## config.mk

```make
export PLATFORM = asap7
export DESIGN_NAME = mem_arbiter
export DESIGN_NICKNAME = d
export VERILOG_FILES = /design/src/rtl/mem_arbiter.sv
export SDC_FILE = /design/constraint.sdc
export NUM_CORES = 1
export LEC_CHECK = 0
export BUFFER_PORTS_ARGS = -buffer_cell BUFx2_ASAP7_75t_R
export CAP_MARGIN = 10
export CORE_MARGIN = 0.5
export CORE_UTILIZATION = 40
export CORNER = TC
export CTS_CLUSTER_SIZE = 16
export DETAILED_ROUTE_END_ITERATION = 8
export PLACE_DENSITY = 0.95
export SLEW_MARGIN = 10
export SYNTH_ARGS = -nofsm -noshare
export SYNTH_HDL_FRONTEND = slang
export SYNTH_SLANG_ARGS = --single-unit
```

## constraint.sdc

```tcl
# times in ps, capacitances in fF
create_clock -name CLK -period 480 [get_ports CLK]
set_clock_uncertainty 20 [all_clocks]
set_input_delay 0 -clock CLK [delete_from_list [all_inputs] [get_ports CLK]]
set_output_delay 0 -clock CLK [all_outputs]
set_load 2 [all_outputs]
```

## src/rtl/mem_arbiter.sv

```systemverilog
// Single-port RAM arbiter between the MIPS fetch path and the load/store path.
// Define ARB_STATS_EN to compile in the icnt/dcnt/stallcnt statistics ports and counters.
module mem_arbiter #(
    parameter int unsigned TIMEOUT = 255,
    parameter int unsigned CNT_W   = 32
) (
    input  logic              CLK,
    input  logic              RST,
    input  logic              iREN,
    input  logic [31:0]       iaddr,
    output logic              iwait,
    output logic [31:0]       iload,
    input  logic              dREN,
    input  logic              dWEN,
    input  logic [31:0]       daddr,
    input  logic [31:0]       dstore,
    output logic              dwait,
    output logic [31:0]       dload,
    input  logic              halt,
    output logic              ramREN,
    output logic              ramWEN,
    output logic [31:0]       ramaddr,
    output logic [31:0]       ramstore,
    input  logic [31:0]       ramload,
    input  logic              ram_ready,
    output logic              err
`ifdef ARB_STATS_EN
    ,
    output logic [CNT_W-1:0]  icnt,
    output logic [CNT_W-1:0]  dcnt,
    output logic [CNT_W-1:0]  stallcnt
`endif
);

    typedef enum logic [1:0] {IDLE, IGRANT, DGRANT, ERR} state_t;

    if (TIMEOUT < 1 || TIMEOUT > 65535) begin : g_bad_timeout
        $error("mem_arbiter: TIMEOUT must be in 1..65535");
    end
    if (CNT_W < 1) begin : g_bad_cnt_w
        $error("mem_arbiter: CNT_W must be at least 1");
    end

    state_t      state;
    logic [15:0] tcnt;
    logic        d_req;
    logic        i_done;
    logic        d_done;
    logic        timed_out;

    assign d_req     = dREN || dWEN;
    assign i_done    = (state == IGRANT) && iREN && ram_ready;
    assign d_done    = (state == DGRANT) && d_req && ram_ready;
    // The stall that brings the count up to TIMEOUT is the one that faults.
    assign timed_out = (tcnt == 16'(TIMEOUT - 1));

    // NOTE: synchronous reset lives inside the clocked block, and all state uses <=.
    always_ff @(posedge CLK) begin
        if (RST) begin
            state <= IDLE;
            tcnt  <= '0;
        end else begin
            case (state)
                IDLE: begin
                    tcnt <= '0;
                    if (dREN && dWEN)       state <= ERR;
                    else if (d_req)         state <= DGRANT;
                    else if (iREN && !halt) state <= IGRANT;
                end
                IGRANT: begin
                    if (!iREN || ram_ready) state <= IDLE;
                    else if (timed_out)     state <= ERR;
                    else                    tcnt  <= tcnt + 16'd1;
                end
                DGRANT: begin
                    if (!d_req || ram_ready) state <= IDLE;
                    else if (timed_out)      state <= ERR;
                    else                     tcnt  <= tcnt + 16'd1;
                end
                default: state <= ERR;
            endcase
        end
    end

    // NOTE: every output gets a default first so no latch is inferred.
    always_comb begin
        ramREN   = 1'b0;
        ramWEN   = 1'b0;
        ramaddr  = '0;
        ramstore = '0;
        case (state)
            IGRANT: begin
                ramREN  = iREN;
                ramaddr = iaddr;
            end
            DGRANT: begin
                ramREN   = dREN;
                ramWEN   = dWEN;
                ramaddr  = daddr;
                ramstore = dstore;
            end
            default: ;
        endcase
    end

    assign err   = (state == ERR);
    assign iwait = (iREN && !((state == IGRANT) && ram_ready)) || err;
    assign dwait = (d_req && !((state == DGRANT) && ram_ready)) || err;
    assign iload = i_done ? ramload : '0;
    assign dload = (d_done && dREN) ? ramload : '0;

`ifdef ARB_STATS_EN
    // Saturating counters: they stop at all-ones instead of wrapping.
    always_ff @(posedge CLK) begin
        if (RST) begin
            icnt     <= '0;
            dcnt     <= '0;
            stallcnt <= '0;
        end else begin
            if (i_done && icnt != '1)             icnt     <= icnt + CNT_W'(1);
            if (d_done && dcnt != '1)             dcnt     <= dcnt + CNT_W'(1);
            if (iwait && !halt && stallcnt != '1) stallcnt <= stallcnt + CNT_W'(1);
        end
    end
`endif

endmodule

```

## asap7_excerpts/config.mk

```make
# Some lines of asap7/config.mk
# The design's config.mk overrides what is set with ?=.
export DONT_USE_CELLS          = *x1p*_ASAP7* *xp*_ASAP7*
export DONT_USE_CELLS          += SDF* ICG*
export IO_PLACER_H             ?= M4
export IO_PLACER_V             ?= M5
export PLACE_DENSITY ?= 0.60
export MIN_ROUTING_LAYER       ?= M2
export MIN_CLK_ROUTING_LAYER   ?= M4
export MAX_ROUTING_LAYER       ?= M7
```

## asap7_excerpts/tech.lef

```lef
# Some lines of asap7/lef/asap7_tech_1x_201209.lef
LAYER M2
  TYPE ROUTING ;
  DIRECTION HORIZONTAL ;
  WIDTH 0.018 ;
  PITCH 0.045 0.036 ;
END M2
LAYER M3
  TYPE ROUTING ;
  DIRECTION VERTICAL ;
  PITCH 0.036 ;
  WIDTH 0.018 ;
END M3
LAYER M4
  TYPE ROUTING ;
  DIRECTION HORIZONTAL ;
  PITCH 0.048 ;
  WIDTH 0.024 ;
END M4
LAYER M5
  TYPE ROUTING ;
  DIRECTION VERTICAL ;
  PITCH 0.048 ;
  WIDTH 0.024 ;
END M5
LAYER M6
  TYPE ROUTING ;
  DIRECTION HORIZONTAL ;
  PITCH 0.064 ;
  WIDTH 0.032 ;
END M6
LAYER M7
  TYPE ROUTING ;
  DIRECTION VERTICAL ;
  PITCH 0.064 ;
  WIDTH 0.032 ;
  TYPE ROUTING ;
  DIRECTION VERTICAL ;
END M7
# Some lines of asap7/lef/asap7sc7p5t_28_R_1x_220121a.lef
SITE asap7sc7p5t
  CLASS CORE ;
  SIZE 0.054 BY 0.270 ;
END asap7sc7p5t
```

## asap7_excerpts/setRC.tcl

```tcl
# Some lines of asap7/setRC.tcl
# kohm/um and fF/um, for estimates until the routed wires are extracted.
set_layer_rc -layer M2 -resistance 4.62311E-02 -capacitance 1.84542E-01
set_layer_rc -layer M3 -resistance 3.63251E-02 -capacitance 1.53955E-01
set_layer_rc -layer M4 -resistance 2.03083E-02 -capacitance 1.89434E-01
set_layer_rc -layer M5 -resistance 1.93005E-02 -capacitance 1.71593E-01
set_layer_rc -layer M6 -resistance 1.18619E-02 -capacitance 1.76146E-01
set_layer_rc -layer M7 -resistance 1.25311E-02 -capacitance 1.47030E-01
set_wire_rc -signal -resistance 3.23151E-02 -capacitance 1.73323E-01
set_wire_rc -clock -resistance 5.13971E-02 -capacitance 1.44549E-01
```

## asap7_excerpts/cells.lib

```liberty
/* Excerpt of the cell library that the flow read, with its values unchanged. Cells: for some kinds
   of gate, the type with the most total area after synthesis of run 1. Some cells of the worst
   setup path after layout of run 1 are included. Some of that path's arcs have their delay table,
   with only the index points near the path's slews and loads. Units and nominal conditions, the
   same in each file, are given once. Other cells, attributes and tables are omitted. */
/* asap7/lib/NLDM/asap7sc7p5t_AO_RVT_TT_nldm_211120.lib.gz */
library (asap7sc7p5t_AO_RVT_TT_nldm_211120) {
  delay_model : table_lookup;
  capacitive_load_unit (1,ff);
  leakage_power_unit : "1pW";
  time_unit : "1ps";
  voltage_unit : "1V";
  nom_temperature : 25;
  nom_voltage : 0.7;
  operating_conditions (PVT_0P7V_25C) {
    process : 1;
    temperature : 25;
    voltage : 0.7;
  }
  cell (AO22x1_ASAP7_75t_R) {
    area : 0.13122;
    leakage_power () {
      value : 109.675;
    }
    pin (Y) {
      direction : output;
      function : "(A1 * A2) + (B1 * B2)";
    }
    pin (A1) {
      direction : input;
      capacitance : 0.373286;
      rise_capacitance : 0.373286;
      fall_capacitance : 0.372736;
    }
    pin (A2) {
      direction : input;
      capacitance : 0.408576;
      rise_capacitance : 0.404259;
      fall_capacitance : 0.408576;
    }
    pin (B1) {
      direction : input;
      capacitance : 0.396932;
      rise_capacitance : 0.396932;
      fall_capacitance : 0.391589;
    }
    pin (B2) {
      direction : input;
      capacitance : 0.423442;
      rise_capacitance : 0.423442;
      fall_capacitance : 0.423239;
    }
  }
}
/* asap7/lib/NLDM/asap7sc7p5t_INVBUF_RVT_TT_nldm_220122.lib.gz */
library (asap7sc7p5t_INVBUF_RVT_TT_nldm_211120) {
  lu_table_template (delay_template_7x7_x1) {
    variable_1 : input_net_transition;
    variable_2 : total_output_net_capacitance;
  }
  cell (BUFx2_ASAP7_75t_R) {
    area : 0.0729;
    pin (Y) {
      direction : output;
      function : "A";
      timing () {
        related_pin : "A";
        timing_sense : positive_unate;
        timing_type : combinational;
        cell_rise (delay_template_7x7_x1) {
          index_1 ("5, 10, 20");
          index_2 ("1.44, 2.88, 5.76");
          values ( \
            "17.1391, 20.4947, 26.5415", \
            "18.9382, 22.2233, 28.3809", \
            "22.2077, 25.515, 31.5351" \
          );
        }
      }
    }
    pin (A) {
      direction : input;
      capacitance : 0.534279;
      rise_capacitance : 0.534279;
      fall_capacitance : 0.53423;
    }
  }
  cell (INVx1_ASAP7_75t_R) {
    area : 0.04374;
    pin (Y) {
      direction : output;
      function : "!A";
      timing () {
        related_pin : "A";
        timing_sense : negative_unate;
        timing_type : combinational;
        cell_rise (delay_template_7x7_x1) {
          index_1 ("40, 80");
          index_2 ("0.72, 1.44, 2.88, 5.76");
          values ( \
            "15.6899, 20.6986, 28.2361, 39.9619", \
            "21.0838, 28.1233, 38.7407, 54.3196" \
          );
        }
      }
    }
    pin (A) {
      direction : input;
      capacitance : 0.619928;
      rise_capacitance : 0.619928;
      fall_capacitance : 0.619647;
    }
  }
}
/* asap7/lib/NLDM/asap7sc7p5t_SEQ_RVT_TT_nldm_220123.lib */
library (asap7sc7p5t_SEQ_RVT_TT_nldm_220123) {
  lu_table_template (delay_template_7x7) {
    variable_1 : input_net_transition;
    variable_2 : total_output_net_capacitance;
  }
  cell (DFFHQNx1_ASAP7_75t_R) {
    area : 0.2916;
    leakage_power () {
      value : 229.737;
    }
    pin (QN) {
      direction : output;
      function : "IQN";
      timing () {
        related_pin : "CLK";
        timing_sense : non_unate;
        timing_type : rising_edge;
        cell_fall (delay_template_7x7) {
          index_1 ("20, 40");
          index_2 ("1.44, 2.88, 5.76, 11.52");
          values ( \
            "55.6394, 63.9543, 76.3841, 97.0178", \
            "61.2689, 69.5821, 82.014, 102.663" \
          );
        }
      }
    }
    pin (CLK) {
      direction : input;
      capacitance : 0.474736;
      rise_capacitance : 0.474467;
      fall_capacitance : 0.474736;
    }
    pin (D) {
      direction : input;
      capacitance : 0.558822;
      rise_capacitance : 0.558822;
      fall_capacitance : 0.555706;
    }
    ff (IQN,IQNN) {
      clocked_on : "CLK";
      next_state : "!D";
    }
  }
}
/* asap7/lib/NLDM/asap7sc7p5t_SIMPLE_RVT_TT_nldm_211120.lib.gz */
library (asap7sc7p5t_SIMPLE_RVT_TT_nldm_211120) {
  lu_table_template (delay_template_7x7_x1) {
    variable_1 : input_net_transition;
    variable_2 : total_output_net_capacitance;
  }
  cell (AND2x2_ASAP7_75t_R) {
    area : 0.08748;
    leakage_power () {
      value : 149.786;
    }
    pin (Y) {
      direction : output;
      function : "(A * B)";
      timing () {
        related_pin : "B";
        timing_sense : positive_unate;
        timing_type : combinational;
        cell_rise (delay_template_7x7_x1) {
          index_1 ("10, 20, 40, 80, 160, 320");
          index_2 ("1.44, 2.88, 5.76, 11.52, 23.04");
          values ( \
            "21.042, 24.6474, 30.9179, 42.684, 65.5665", \
            "24.0901, 27.6689, 33.958, 45.7099, 68.6626", \
            "29.1856, 32.8519, 39.2134, 50.9233, 73.883", \
            "35.9253, 39.6315, 46.0417, 57.8838, 80.9535", \
            "44.7857, 48.6958, 55.1477, 66.9493, 90.0904", \
            "55.5272, 59.9823, 66.7524, 78.5316, 101.355" \
          );
        }
      }
    }
    pin (A) {
      direction : input;
      capacitance : 0.483326;
      rise_capacitance : 0.483326;
      fall_capacitance : 0.470103;
    }
    pin (B) {
      direction : input;
      capacitance : 0.526322;
      rise_capacitance : 0.526025;
      fall_capacitance : 0.526322;
    }
  }
  cell (AND3x1_ASAP7_75t_R) {
    area : 0.08748;
    pin (Y) {
      direction : output;
      function : "(A * B * C)";
      timing () {
        related_pin : "C";
        timing_sense : positive_unate;
        timing_type : combinational;
        cell_rise (delay_template_7x7_x1) {
          index_1 ("40, 80, 160");
          index_2 ("5.76, 11.52, 23.04");
          values ( \
            "51.1692, 74.0579, 119.489", \
            "56.0574, 79.0223, 124.483", \
            "62.7533, 85.8418, 131.498" \
          );
        }
      }
    }
    pin (A) {
      direction : input;
      capacitance : 0.589755;
      rise_capacitance : 0.589102;
      fall_capacitance : 0.589755;
    }
    pin (B) {
      direction : input;
      capacitance : 0.553015;
      rise_capacitance : 0.553015;
      fall_capacitance : 0.541101;
    }
    pin (C) {
      direction : input;
      capacitance : 0.55229;
      rise_capacitance : 0.55229;
      fall_capacitance : 0.539277;
    }
  }
}
```

The excerpt's cells in the synthesized netlist of run 1
{"cell": "AND2x2", "count": 70, "area_um2": 6.124}
{"cell": "DFFHQNx1", "count": 18, "area_um2": 5.249}
{"cell": "AO22x1", "count": 33, "area_um2": 4.330}
{"cell": "AND3x1", "count": 43, "area_um2": 3.762}
{"cell": "BUFx2", "count": 23, "area_um2": 1.677}
{"cell": "INVx1", "count": 14, "area_um2": 0.612}
{"cell": "other types (23)", "count": 82, "area_um2": 8.763}
{"cell": "all cells", "count": 283, "area_um2": 30.516}

Slew, load and delay along the final worst setup path of run 1
With extracted wires. A load is pins plus wire; the timer also models wire resistance, so a delay can differ from the table's value at that load.
{"block": "layout_launch", "path_kind": "reg2out", "launch_clock_arrival_ps": 45.8}
{"cell": "DFFHQNx1", "arc": "CLK -> QN", "edges": "rise -> fall", "wire_delay_in_ps": 0.0, "input_slew_ps": 32.1, "fanout": 6, "load_cap_fF": 4.56, "cell_delay_ps": 74.5, "t_out_ps": 120.3}
{"cell": "INVx1", "arc": "A -> Y", "edges": "fall -> rise", "wire_delay_in_ps": 0.2, "input_slew_ps": 47.9, "fanout": 4, "load_cap_fF": 2.69, "cell_delay_ps": 29.1, "t_out_ps": 149.6}
{"cell": "AND2x2", "arc": "B -> Y", "edges": "rise -> rise", "wire_delay_in_ps": 0.2, "input_slew_ps": 35.0, "fanout": 37, "load_cap_fF": 21.48, "cell_delay_ps": 65.8, "t_out_ps": 215.5}
{"cell": "AND3x1", "arc": "C -> Y", "edges": "rise -> rise", "wire_delay_in_ps": 1.6, "input_slew_ps": 107.4, "fanout": 32, "load_cap_fF": 20.19, "cell_delay_ps": 113.0, "t_out_ps": 330.1}
{"cell": "AND2x2", "arc": "B -> Y", "edges": "rise -> rise", "wire_delay_in_ps": 5.1, "input_slew_ps": 192.7, "fanout": 1, "load_cap_fF": 1.08, "cell_delay_ps": 45.9, "t_out_ps": 381.1}
{"cell": "BUFx2", "arc": "A -> Y", "edges": "rise -> rise", "wire_delay_in_ps": 0.2, "input_slew_ps": 15.5, "fanout": 1, "load_cap_fF": 2.27, "cell_delay_ps": 22.5, "t_out_ps": 403.8}
{"block": "layout_capture", "arrival_time_ps": 404.0, "required_ps": 460.0, "slack_ps": 56.0}

==> results_dict.tcl, run 1 <==
set metrics [dict create \
    fin_crit_sh 0.883 \
    post_route_cells_drive_above_1_share 0.677 \
    r2r_cells 6 \
    worstHoldStart "dWEN" \
    htreeDepth 1 \
    worstMarginPinSlew_ps 193 \
    cts_root_buffer "BUFx2" \
    cts_setup_buffers 0 \
    power_mw 0.177 \
    critPathTopFamily "simple AND/OR/NAND/NOR gates" \
    setup_viol 0 \
    crit_path_frequent_cell "AND2x2" \
    cpMaxStageDelayCell "AND3x1" \
    fin_area_um2 51.1 \
    clock_sinks 18 \
    drc 0 \
    grt_max_degree 38 \
    cts_tree "done" \
    critPathRequiredTime_ps 460 \
    vias_per_cell 6.55 \
    die_h_um 9.73 \
    ys_async_sr_fraction 0 \
    initial_core_util 0.406 \
    reg2reg_slack_ps 125 \
    cts_resized 0 \
    cp.buffers_inverters 2 \
    yosys_warnings 1 \
    synth_seq_area_share 0.172 \
    final_max_slew_viol_count 0 \
    wirelength_um 1170 \
    hpwl_um 1010 \
    holdPathEnd "state[0]" \
    cts_buffers 3 \
    netlist_area_um2 30.5 \
    r2r_start "state[0]" \
    ioPinCount 268 \
    grt_pass1_vias 3880 \
    postCtsHoldBufs 8 \
    syn_inst 283 \
    cpPeakStageDelay_ps 113 \
    diodes 0 \
    postSynthAreaPerCell_um2 0.108 \
    fin_crit_ps 424 \
    finalHoldViolCount 0 \
    die_x_um 9.73 \
    critPathKind "reg -> out" \
    place_area_um2 50.3 \
    holdPathStages 5 \
    clock_latency_ps 46 \
    yosys_register_bits 18 \
    worstPathCellList "INVx1, AND2x2, AND3x1, AND2x2, BUFx2" \
    power.density_nw_per_um2 3460 \
    fmax_mhz 2360 \
    startpoint_type "flop" \
    clockBufferDepth 2 \
    fp.coreArea_um2 75.1 \
    portBuffers 267 \
    synth_ff_type "DFFHQNx1" \
    drt_first_pass_iters 4 \
    path_max_fanout 37 \
    slew_headroom 0.398 \
    critical_path_depth 5 \
    irDropWorstVdd_mv 1.15 \
    hold_class "in -> reg" \
    finalWeightedCongestion 0.639 \
    syn_to_final_growth_pct 67.3 \
    clk_pin_slew_ps 32 \
    rows 32 \
    nets 676 \
    drtIter0Drc 136 \
    vias 3949 \
    postRouteAntennaNets 0 \
    critPathArrivalTime_ps 404 \
    grt_pass1_wl_um 1800 \
    p_leak_nw 52.7 \
    grtUsageTotal 0.145 \
    end_kind "output port" \
    grt-ovfl-total 0 \
    ys_types 29 \
    final.setup.tns_ps 0 \
    rsz0062_at_grt "no" \
    wl_per_cell_um 1.94 \
    synth_nets 418 \
    drv_cap 0 \
    dieArea_um2 94.8 \
    r2r_end "tcnt[14]" \
    fin_util 0.680 \
    status "complete, no violations" \
]
## worst max-delay path by stage
| stage | start | endpoint | slack (ps) |
|---|---|---|---|
| floorplan | tcnt[2] | tcnt[15] | 145 |
| global placement | state[1] | dload[6] | 128 |
| detailed placement | state[1] | dload[18] | 115 |
| CTS | state[1] | dload[18] | 60 |
| global route | state[1] | dload[18] | 47 |
| finish | state[1] | dload[9] | 56 |
## Yosys cell counts, types with 4 or more instances
library cell | count | area (um^2)
OR4x1 | 7 | 0.714
DFFHQNx1 | 18 | 5.25
AND2x2 | 70 | 6.12
AO21x1 | 5 | 0.437
INVx1 | 14 | 0.612
BUFx2 | 23 | 1.68
OAI21x1 | 8 | 0.933
AND3x1 | 43 | 3.76
AOI21x1 | 5 | 0.583
AO22x1 | 33 | 4.33
NOR2x1 | 11 | 0.962
OR3x1 | 9 | 0.787
NAND2x1 | 4 | 0.350
OR2x2 | 5 | 0.437
OA21x2 | 5 | 0.510
## sequential cells by signal, indices dropped and copies added (netlist names)
signal	flops
state	2
tcnt	16
## routing by layer
layer | GRT usage | wire length (um) | up-vias
M1 | - | - | 1517
M2 | 0.283 | 350 | 1830
M3 | 0.252 | 469 | 415
M4 | 0.105 | 228 | 185
M5 | 0.0782 | 124 | 2
M6 | 0 | 0 | 0
M7 | 0 | 0 | -
## report_power, final
| group | internal [mW] | total [mW] | switching (mW) |
|---|---|---|---|
| clock network | 0.00654 | 0.0201 | 0.0135 |
| logic | 0.0544 | 0.108 | 0.0537 |
| registers | 0.0466 | 0.0485 | 0.00199 |
| total | 0.107 | 0.177 | 0.0692 |
## worst reg2reg max path, stage delays in order (launching register included)
cell	delay (ps)
DFFHQNx1	73
INVx1	33
AND2x2	67
NOR2x1	35
OR3x2	52
OR5x1	54
OAI21x1	10
## kinds of logic (layout without fill, tap and decap cells)
family          count (synthesis)  in the layout  share of synthesized area
buf+inv                        38            294                     0.0779
simple gates                  161            161                      0.478
flops                          18             18                      0.172
xor+xnor                        3              3                     0.0158
compound gates                 63             63                      0.256
## area by class of cell
| class | instances | area [um^2] |
|---|---|---|
| clock buffers | 3 | 0.219 |
| inverters | 14 | 0.612 |
| repair buffers | 277 | 20.2 |
| multi-input cells | 227 | 22.9 |
| flip-flops and latches | 18 | 5.25 |
| well taps | 64 | 1.87 |
| fillers | 393 | 24.1 |
## placed cells by master (no fill, tap or decap), drive strengths merged, types with 2 or more instances in the layout
cell type and n:
OA21 5, AO21 5, NOR3 2, OAI21 8, NAND2 4, AND4 3, OR5 3, NOR2 11
OR3 11, OR2 5, BUF 280, DFFHQN 18, AND2 70, OAI22 2, AOI22 2, INV 14
AOI21 5, XOR2 2, OR4 7, AND3 43, AO22 33
## through the flow
step / std cells / worst slack, ps / hold slack (ps)
finish: 603 / 56.0 / 5.48
global route: 603 / 46.5 / 5.14
CTS: 603 / 59.5 / 4.99
detailed placement: 592 / 115 / 12.4
global placement: 592 / 128 / 12.8
floorplan: 283 / 145 / -2.00
Power figures use the tool's default switching activity.
==> inputs of run 2 (changes only) <==
- BUFFER_PORTS_ARGS: -buffer_cell BUFx2_ASAP7_75t_R -> -buffer_cell BUFx3_ASAP7_75t_R
- CELL_PAD_IN_SITES_DETAIL_PLACEMENT: not set -> 1
- CELL_PAD_IN_SITES_GLOBAL_PLACEMENT: not set -> 2
- CORE_UTILIZATION: 40 -> 19
==> run 2 against run 1 <==
  * Sequential power about the same
  * Critical path type is now reg -> reg
  * Die area increased by 97%
  * Final cell count increased by 5.0%
  * Global-route usage decreased by 7.1 points
  * Sequential share of layout area decreased by 0.92 points
  * Fmax increased by 15%
  * Critical path depth increased by 3
  * Utilization decreased by 32 points
  * Largest power group unchanged
==> results_dict.tcl, run 2 (synthesized netlist as in run 1, its figures left out) <==
set metrics [dict create \
    drt_first_pass_iters 3 \
    vias_per_cell 6.09 \
    fp.coreArea_um2 156 \
    p_leak_nw 65.4 \
    multi_input_area_um2 22.9 \
    critPathRequiredTime_ps 502 \
    portBuffers 267 \
    nets 677 \
    timing.final.ws_setup_ps 112 \
    switching_share 0.353 \
    fin_crit_ps 368 \
    pwr-share-clk 0.147 \
    drv_cap 0 \
    vias 3852 \
    grtUsageTotal 0.0743 \
    clockBufferDepth 2 \
    top_regs "tcnt x16, state x2" \
    p_switching_mw 0.0709 \
    setup_viol 0 \
    worstMarginPinSlew_ps 198 \
    pwr-share-comb 0.611 \
    cts_setup_buffers 0 \
    path_max_fanout 37 \
    power.internal_mw 0.130 \
    final.setup.tns_ps 0 \
    wirelength_um 1260 \
    ioPinCount 268 \
    irDropWorstVdd_mv 1.13 \
    dr_wl_m4_um 193 \
    fin_crit_sh 0.766 \
    dieArea_um2 187 \
    seqCellArea_um2 5.25 \
    finalHoldViolCount 0 \
    slew_headroom 0.383 \
    wl_per_cell_um 1.99 \
    rows 46 \
    startpoint_type "flop" \
    clock_latency_ps 52 \
    wl_m3_um 541 \
    grt_pass1_vias 3865 \
    critPathKind "reg -> reg" \
    final_max_slew_viol_count 0 \
    cts_root_buffer "BUFx4" \
    cts_buffers 3 \
    power.density_nw_per_um2 3590 \
    end_kind "flop" \
    reg2reg_slack_ps 112 \
    fin_util 0.359 \
    post_route_cells_drive_above_1_share 0.678 \
    regMostFlops "tcnt" \
    rsz0062_at_grt "no" \
    die_h_um 13.7 \
    htreeDepth 1 \
    fmax_mhz 2720 \
    grt_pass1_wl_um 1820 \
    status "complete, no violations" \
    cts_tree "done" \
    grt_max_degree 38 \
    final_cell_mix "BUFx3, AND2x2, AND3x1" \
    fin_hold_ws_ps 1.93 \
    drc 0 \
    largest_reg_flops 16 \
    postRouteAntennaNets 0 \
    critPathArrivalTime_ps 389 \
    dp_worst_setup_slack_ps 111 \
    initial_core_util 0.195 \
    clock_sinks 18 \
    die_x_um 13.7 \
    hpwl_um 1080 \
    seqPwrFrac 0.242 \
    syn_to_final_growth_pct 83.7 \
    wl_m2_um 408 \
    drtIter0Drc 68 \
    clk_pin_slew_ps 21 \
    nFillCells 1033 \
    hold_class "in -> reg" \
    diodes 0 \
    finalWeightedCongestion 0.554 \
    grt-ovfl-total 0 \
    layout_commonest_cell "BUFx3" \
]
-- run 2: changes by cell type in the layout (fill, tap and decap cells not counted), sizes merged --
| cell | delta |
|---|---|
| BUF | +2 |
-- run 2: area by class of cell --
cell class | count | share of cell area
flip-flops and latches | 18 | 0.0936
inverters | 14 | 0.0109
clock buffers | 4 | 0.00754
well taps | 92 | 0.0479
multi-input cells | 227 | 0.408
repair buffers | 278 | 0.432
-- run 2: critical path, cell delays in order, from the launching register on --
cell and delay, ps:
DFFHQNx1 73, INVx1 19, BUFx3 47, OR3x1 42, AND3x1 35, OR3x1 49
OR2x2 34, AOI211x1 15, BUFx2 22
-- run 2: worst paths after layout --
kind                  from        to  cells past startpoint
hold / removal        dREN  state[0]                      5
hold reg to reg   tcnt[15]  tcnt[15]                      1
setup reg to reg  state[1]   tcnt[7]                      8
setup / recovery  state[1]   tcnt[7]                      8
-- run 2: power by group through the flow --
stage                     Combinational, mW  Clock (mW)  Sequential (mW)
after floorplan                      0.0627           0           0.0500
after global placement                0.121           0           0.0504
after detailed placement              0.122           0           0.0505
after CTS                             0.124      0.0301           0.0487
after global routing                  0.128      0.0312           0.0488
final                                 0.123      0.0295           0.0486
-- run 2: metal layers --
layer	share of wire	GRT usage	vias up
M5	0.092	0.0325	0
M3	0.43	0.147	321
M6	0	0	0
M7	0	0	-
M2	0.32	0.152	1866
M1	-	-	1520
M4	0.15	0.0307	145
-- run 2: metrics by stage --
step	total power, mW	area (um^2)	cells
2_1_floorplan	0.113	30.5	283
3_3_place_gp	0.171	55.1	621
3_5_place_dp	0.173	55.1	621
4_1_cts	0.202	56.1	633
5_1_grt	0.208	56.1	633
6_report	0.201	56.1	633
-- run 2: repair_timing --
item                                   CTS  global route
gates resized for setup                  0             0
hold buffers                             8             0
endpoints found under the hold margin   11             0
==> inputs of run 3 (changes only) <==
- ABC_AREA: not set -> 1
- CORE_UTILIZATION: 19 -> 18
- PLACE_DENSITY: 0.95 -> 0.9
- clock period: 480 -> 300 ps (I/O delays scaled with it)
==> run 3 against run 2 <==
  * Clock power increased by 66%
  * Cell area increased by 25%
  * Register-to-register slack got worse by 100 ps
  * Via count increased by 18%
  * Largest power group unchanged
  * Non-clock buffer count increased by 33
==> results_dict.tcl, run 3 <==
set metrics [dict create \
    synth_top_area_share 0.228 \
    post_route_cells_drive_above_1_share 0.512 \
    top_regs "tcnt x16, state x2" \
    synth.area.top_cells "NOR2x1, DFFHQNx1, AO22x1, NAND2x1, AND3x1" \
    finalHoldViolCount 0 \
    syn_to_final_growth_pct 77.0 \
    ys_types 22 \
    final.setup.tns_ps 0 \
    drtIter0Drc 18 \
    power.density_nw_per_um2 5750 \
    synth_fa_ha_area_frac 0 \
    yosys.cell_count.top_type "NOR2x1" \
    critPathKind "reg -> out" \
    slew_headroom 0.686 \
    worstHoldStart "ram_ready" \
    initial_core_util 0.184 \
    critPathArrivalTime_ps 277 \
    path_max_fanout 7 \
    clock_sinks 18 \
    nets 828 \
    critPathRequiredTime_ps 280 \
    drt_first_pass_iters 2 \
    netlist_area_um2 39.5 \
    htreeDepth 1 \
    ys_async_sr_fraction 0 \
    setup_viol 0 \
    cts_root_buffer "BUFx4" \
    synth_nets 538 \
    synth_simple_gate_area_share 0.481 \
    largest_reg_flops 16 \
    grt-ovfl-total 0 \
    synth_seq_area_share 0.133 \
    drv_cap 0 \
    fin_hold_ws_ps 2.79 \
    startpoint_type "flop" \
    hpwl_um 1290 \
    grt_max_degree 35 \
    fin_crit_ps 297 \
    end_kind "output port" \
    regMostFlops "tcnt" \
    drc 0 \
    hold_class "in -> reg" \
    fp.coreArea_um2 215 \
    final_max_slew_viol_count 0 \
    syn_inst 403 \
    fin_util 0.325 \
    rsz0062_at_grt "yes" \
    diodes 0 \
    synth_ff_type "DFFHQNx1" \
    netlist_top_cells_count "NOR2x1, INVx1, NAND2x1, AND3x1, AO22x1" \
    grtUsageTotal 0.0691 \
    clock_latency_ps 53 \
    die_h_um 15.8 \
    seqCellArea_um2 5.25 \
    die_x_um 15.8 \
    grt_pass1_vias 4501 \
    status "complete, no violations" \
    ioPinCount 268 \
    r2r_start "state[0]" \
    yosys_warnings 1 \
    multi_input_area_um2 29.8 \
    rows 54 \
    fin_crit_sh 0.988 \
    wirelength_um 1530 \
    p_leak_nw 76.2 \
    clockBufferDepth 2 \
    fmax_mhz 3370 \
    synth_compound_area_frac 0.246 \
    grt_pass1_wl_um 2250 \
    synth_area_leader_cell "NOR2x1" \
    worstMarginPinSlew_ps 101 \
    vias 4536 \
    portBuffers 267 \
    dieArea_um2 250 \
    synth_comb_area_leader "simple AND/OR/NAND/NOR gates" \
    yosys_register_bits 18 \
    layout_commonest_cell "BUFx3" \
    clk_pin_slew_ps 22 \
    synth_xor_area_frac 0.0122 \
    postSynthAreaPerCell_um2 0.0979 \
    cts_tree "done" \
    vias_per_cell 5.67 \
    finalWeightedCongestion 0.559 \
    wl_per_cell_um 1.91 \
    nFillCells 1366 \
    final_cell_mix "BUFx3, NOR2x1, INVx1" \
    place_area_um2 66.3 \
    crit_path_start "state[0]" \
    irDropWorstVdd_mv 1.63 \
    fin_area_um2 69.9 \
    postRouteAntennaNets 0 \
    cts_buffers 3 \
]
## run 3: changes by cell type after synthesis, sizes merged, moves of 8 or more
cell / previous run / this run
AND2: 70 / 12
NOR2: 11 / 103
NAND2: 4 / 47
INV: 14 / 66
AOI21: 5 / 26
AND3: 43 / 35
## run 3: repair_timing
action / 4_1_cts / 5_1_grt
gates resized for setup: 20 / 27
setup buffers: 1 / 1
endpoints found under the setup margin: 88 / 86
pin swaps: 1 / 1
cloned: 3 / 1
hold buffers: 13 / 0
endpoints found under the hold margin: 17 / 0
## run 3: per-stage QoR
stage / setup WS [ps] / std cells / total power, mW
5_1_grt: -5.37 / 800 / 0.418
4_1_cts: 1.26 / 798 / 0.400
3_3_place_gp: 14.4 / 777 / 0.344
3_5_place_dp: 12.2 / 777 / 0.344
6_report: 3.50 / 800 / 0.402
2_1_floorplan: 9.27 / 403 / 0.228
## run 3: critical path, stage by stage, from the launching register on
cell and delay, ps:
DFFHQNx1 70, INVx4 15, NOR2x2 15, INVx2 8
OR3x2 48, BUFx6f 31, NOR2x1 13, BUFx3 20
## run 3: report_power, final
part | internal (mW) | switching, mW | leakage, nW
registers | 0.0741 | 0.00309 | 3.96
logic | 0.139 | 0.137 | 71.7
clock network | 0.0242 | 0.0249 | 0.495
total | 0.237 | 0.165 | 76.2
## run 3: path summary, 6_finish.rpt
check	endpoint	slack (ps)	cells past startpoint
worst min-delay path	state[0]	3	5
worst max register to register	tcnt[7]	11	9
worst min register to register	tcnt[3]	41	1
worst max-delay path	dload[27]	3	7
## run 3: layer usage
layer / routed length, um / global-route usage / up-vias / part of all wire
M6: 0 / 0 / 0 / 0
M7: 0 / 0 / - / 0
M5: 103 / 0.0158 / 0 / 0.067
M3: 646 / 0.136 / 314 / 0.42
M1: - / - / 1856 / -
M2: 587 / 0.155 / 2248 / 0.38
M4: 190 / 0.0285 / 118 / 0.12
## run 3: kinds of logic (layout without fill, tap and decap cells)
logic type,Yosys count,after routing
simple gates,209,209
flops,18,18
xor+xnor,3,3
compound gates,81,81
buf+inv,92,381
## run 3: layout make-up
type	instances	share of cell area
well taps	108	0.0451
multi-input cells	293	0.427
repair buffers	311	0.404
inverters	66	0.0434
flip-flops and latches	18	0.0751
clock buffers	4	0.00605
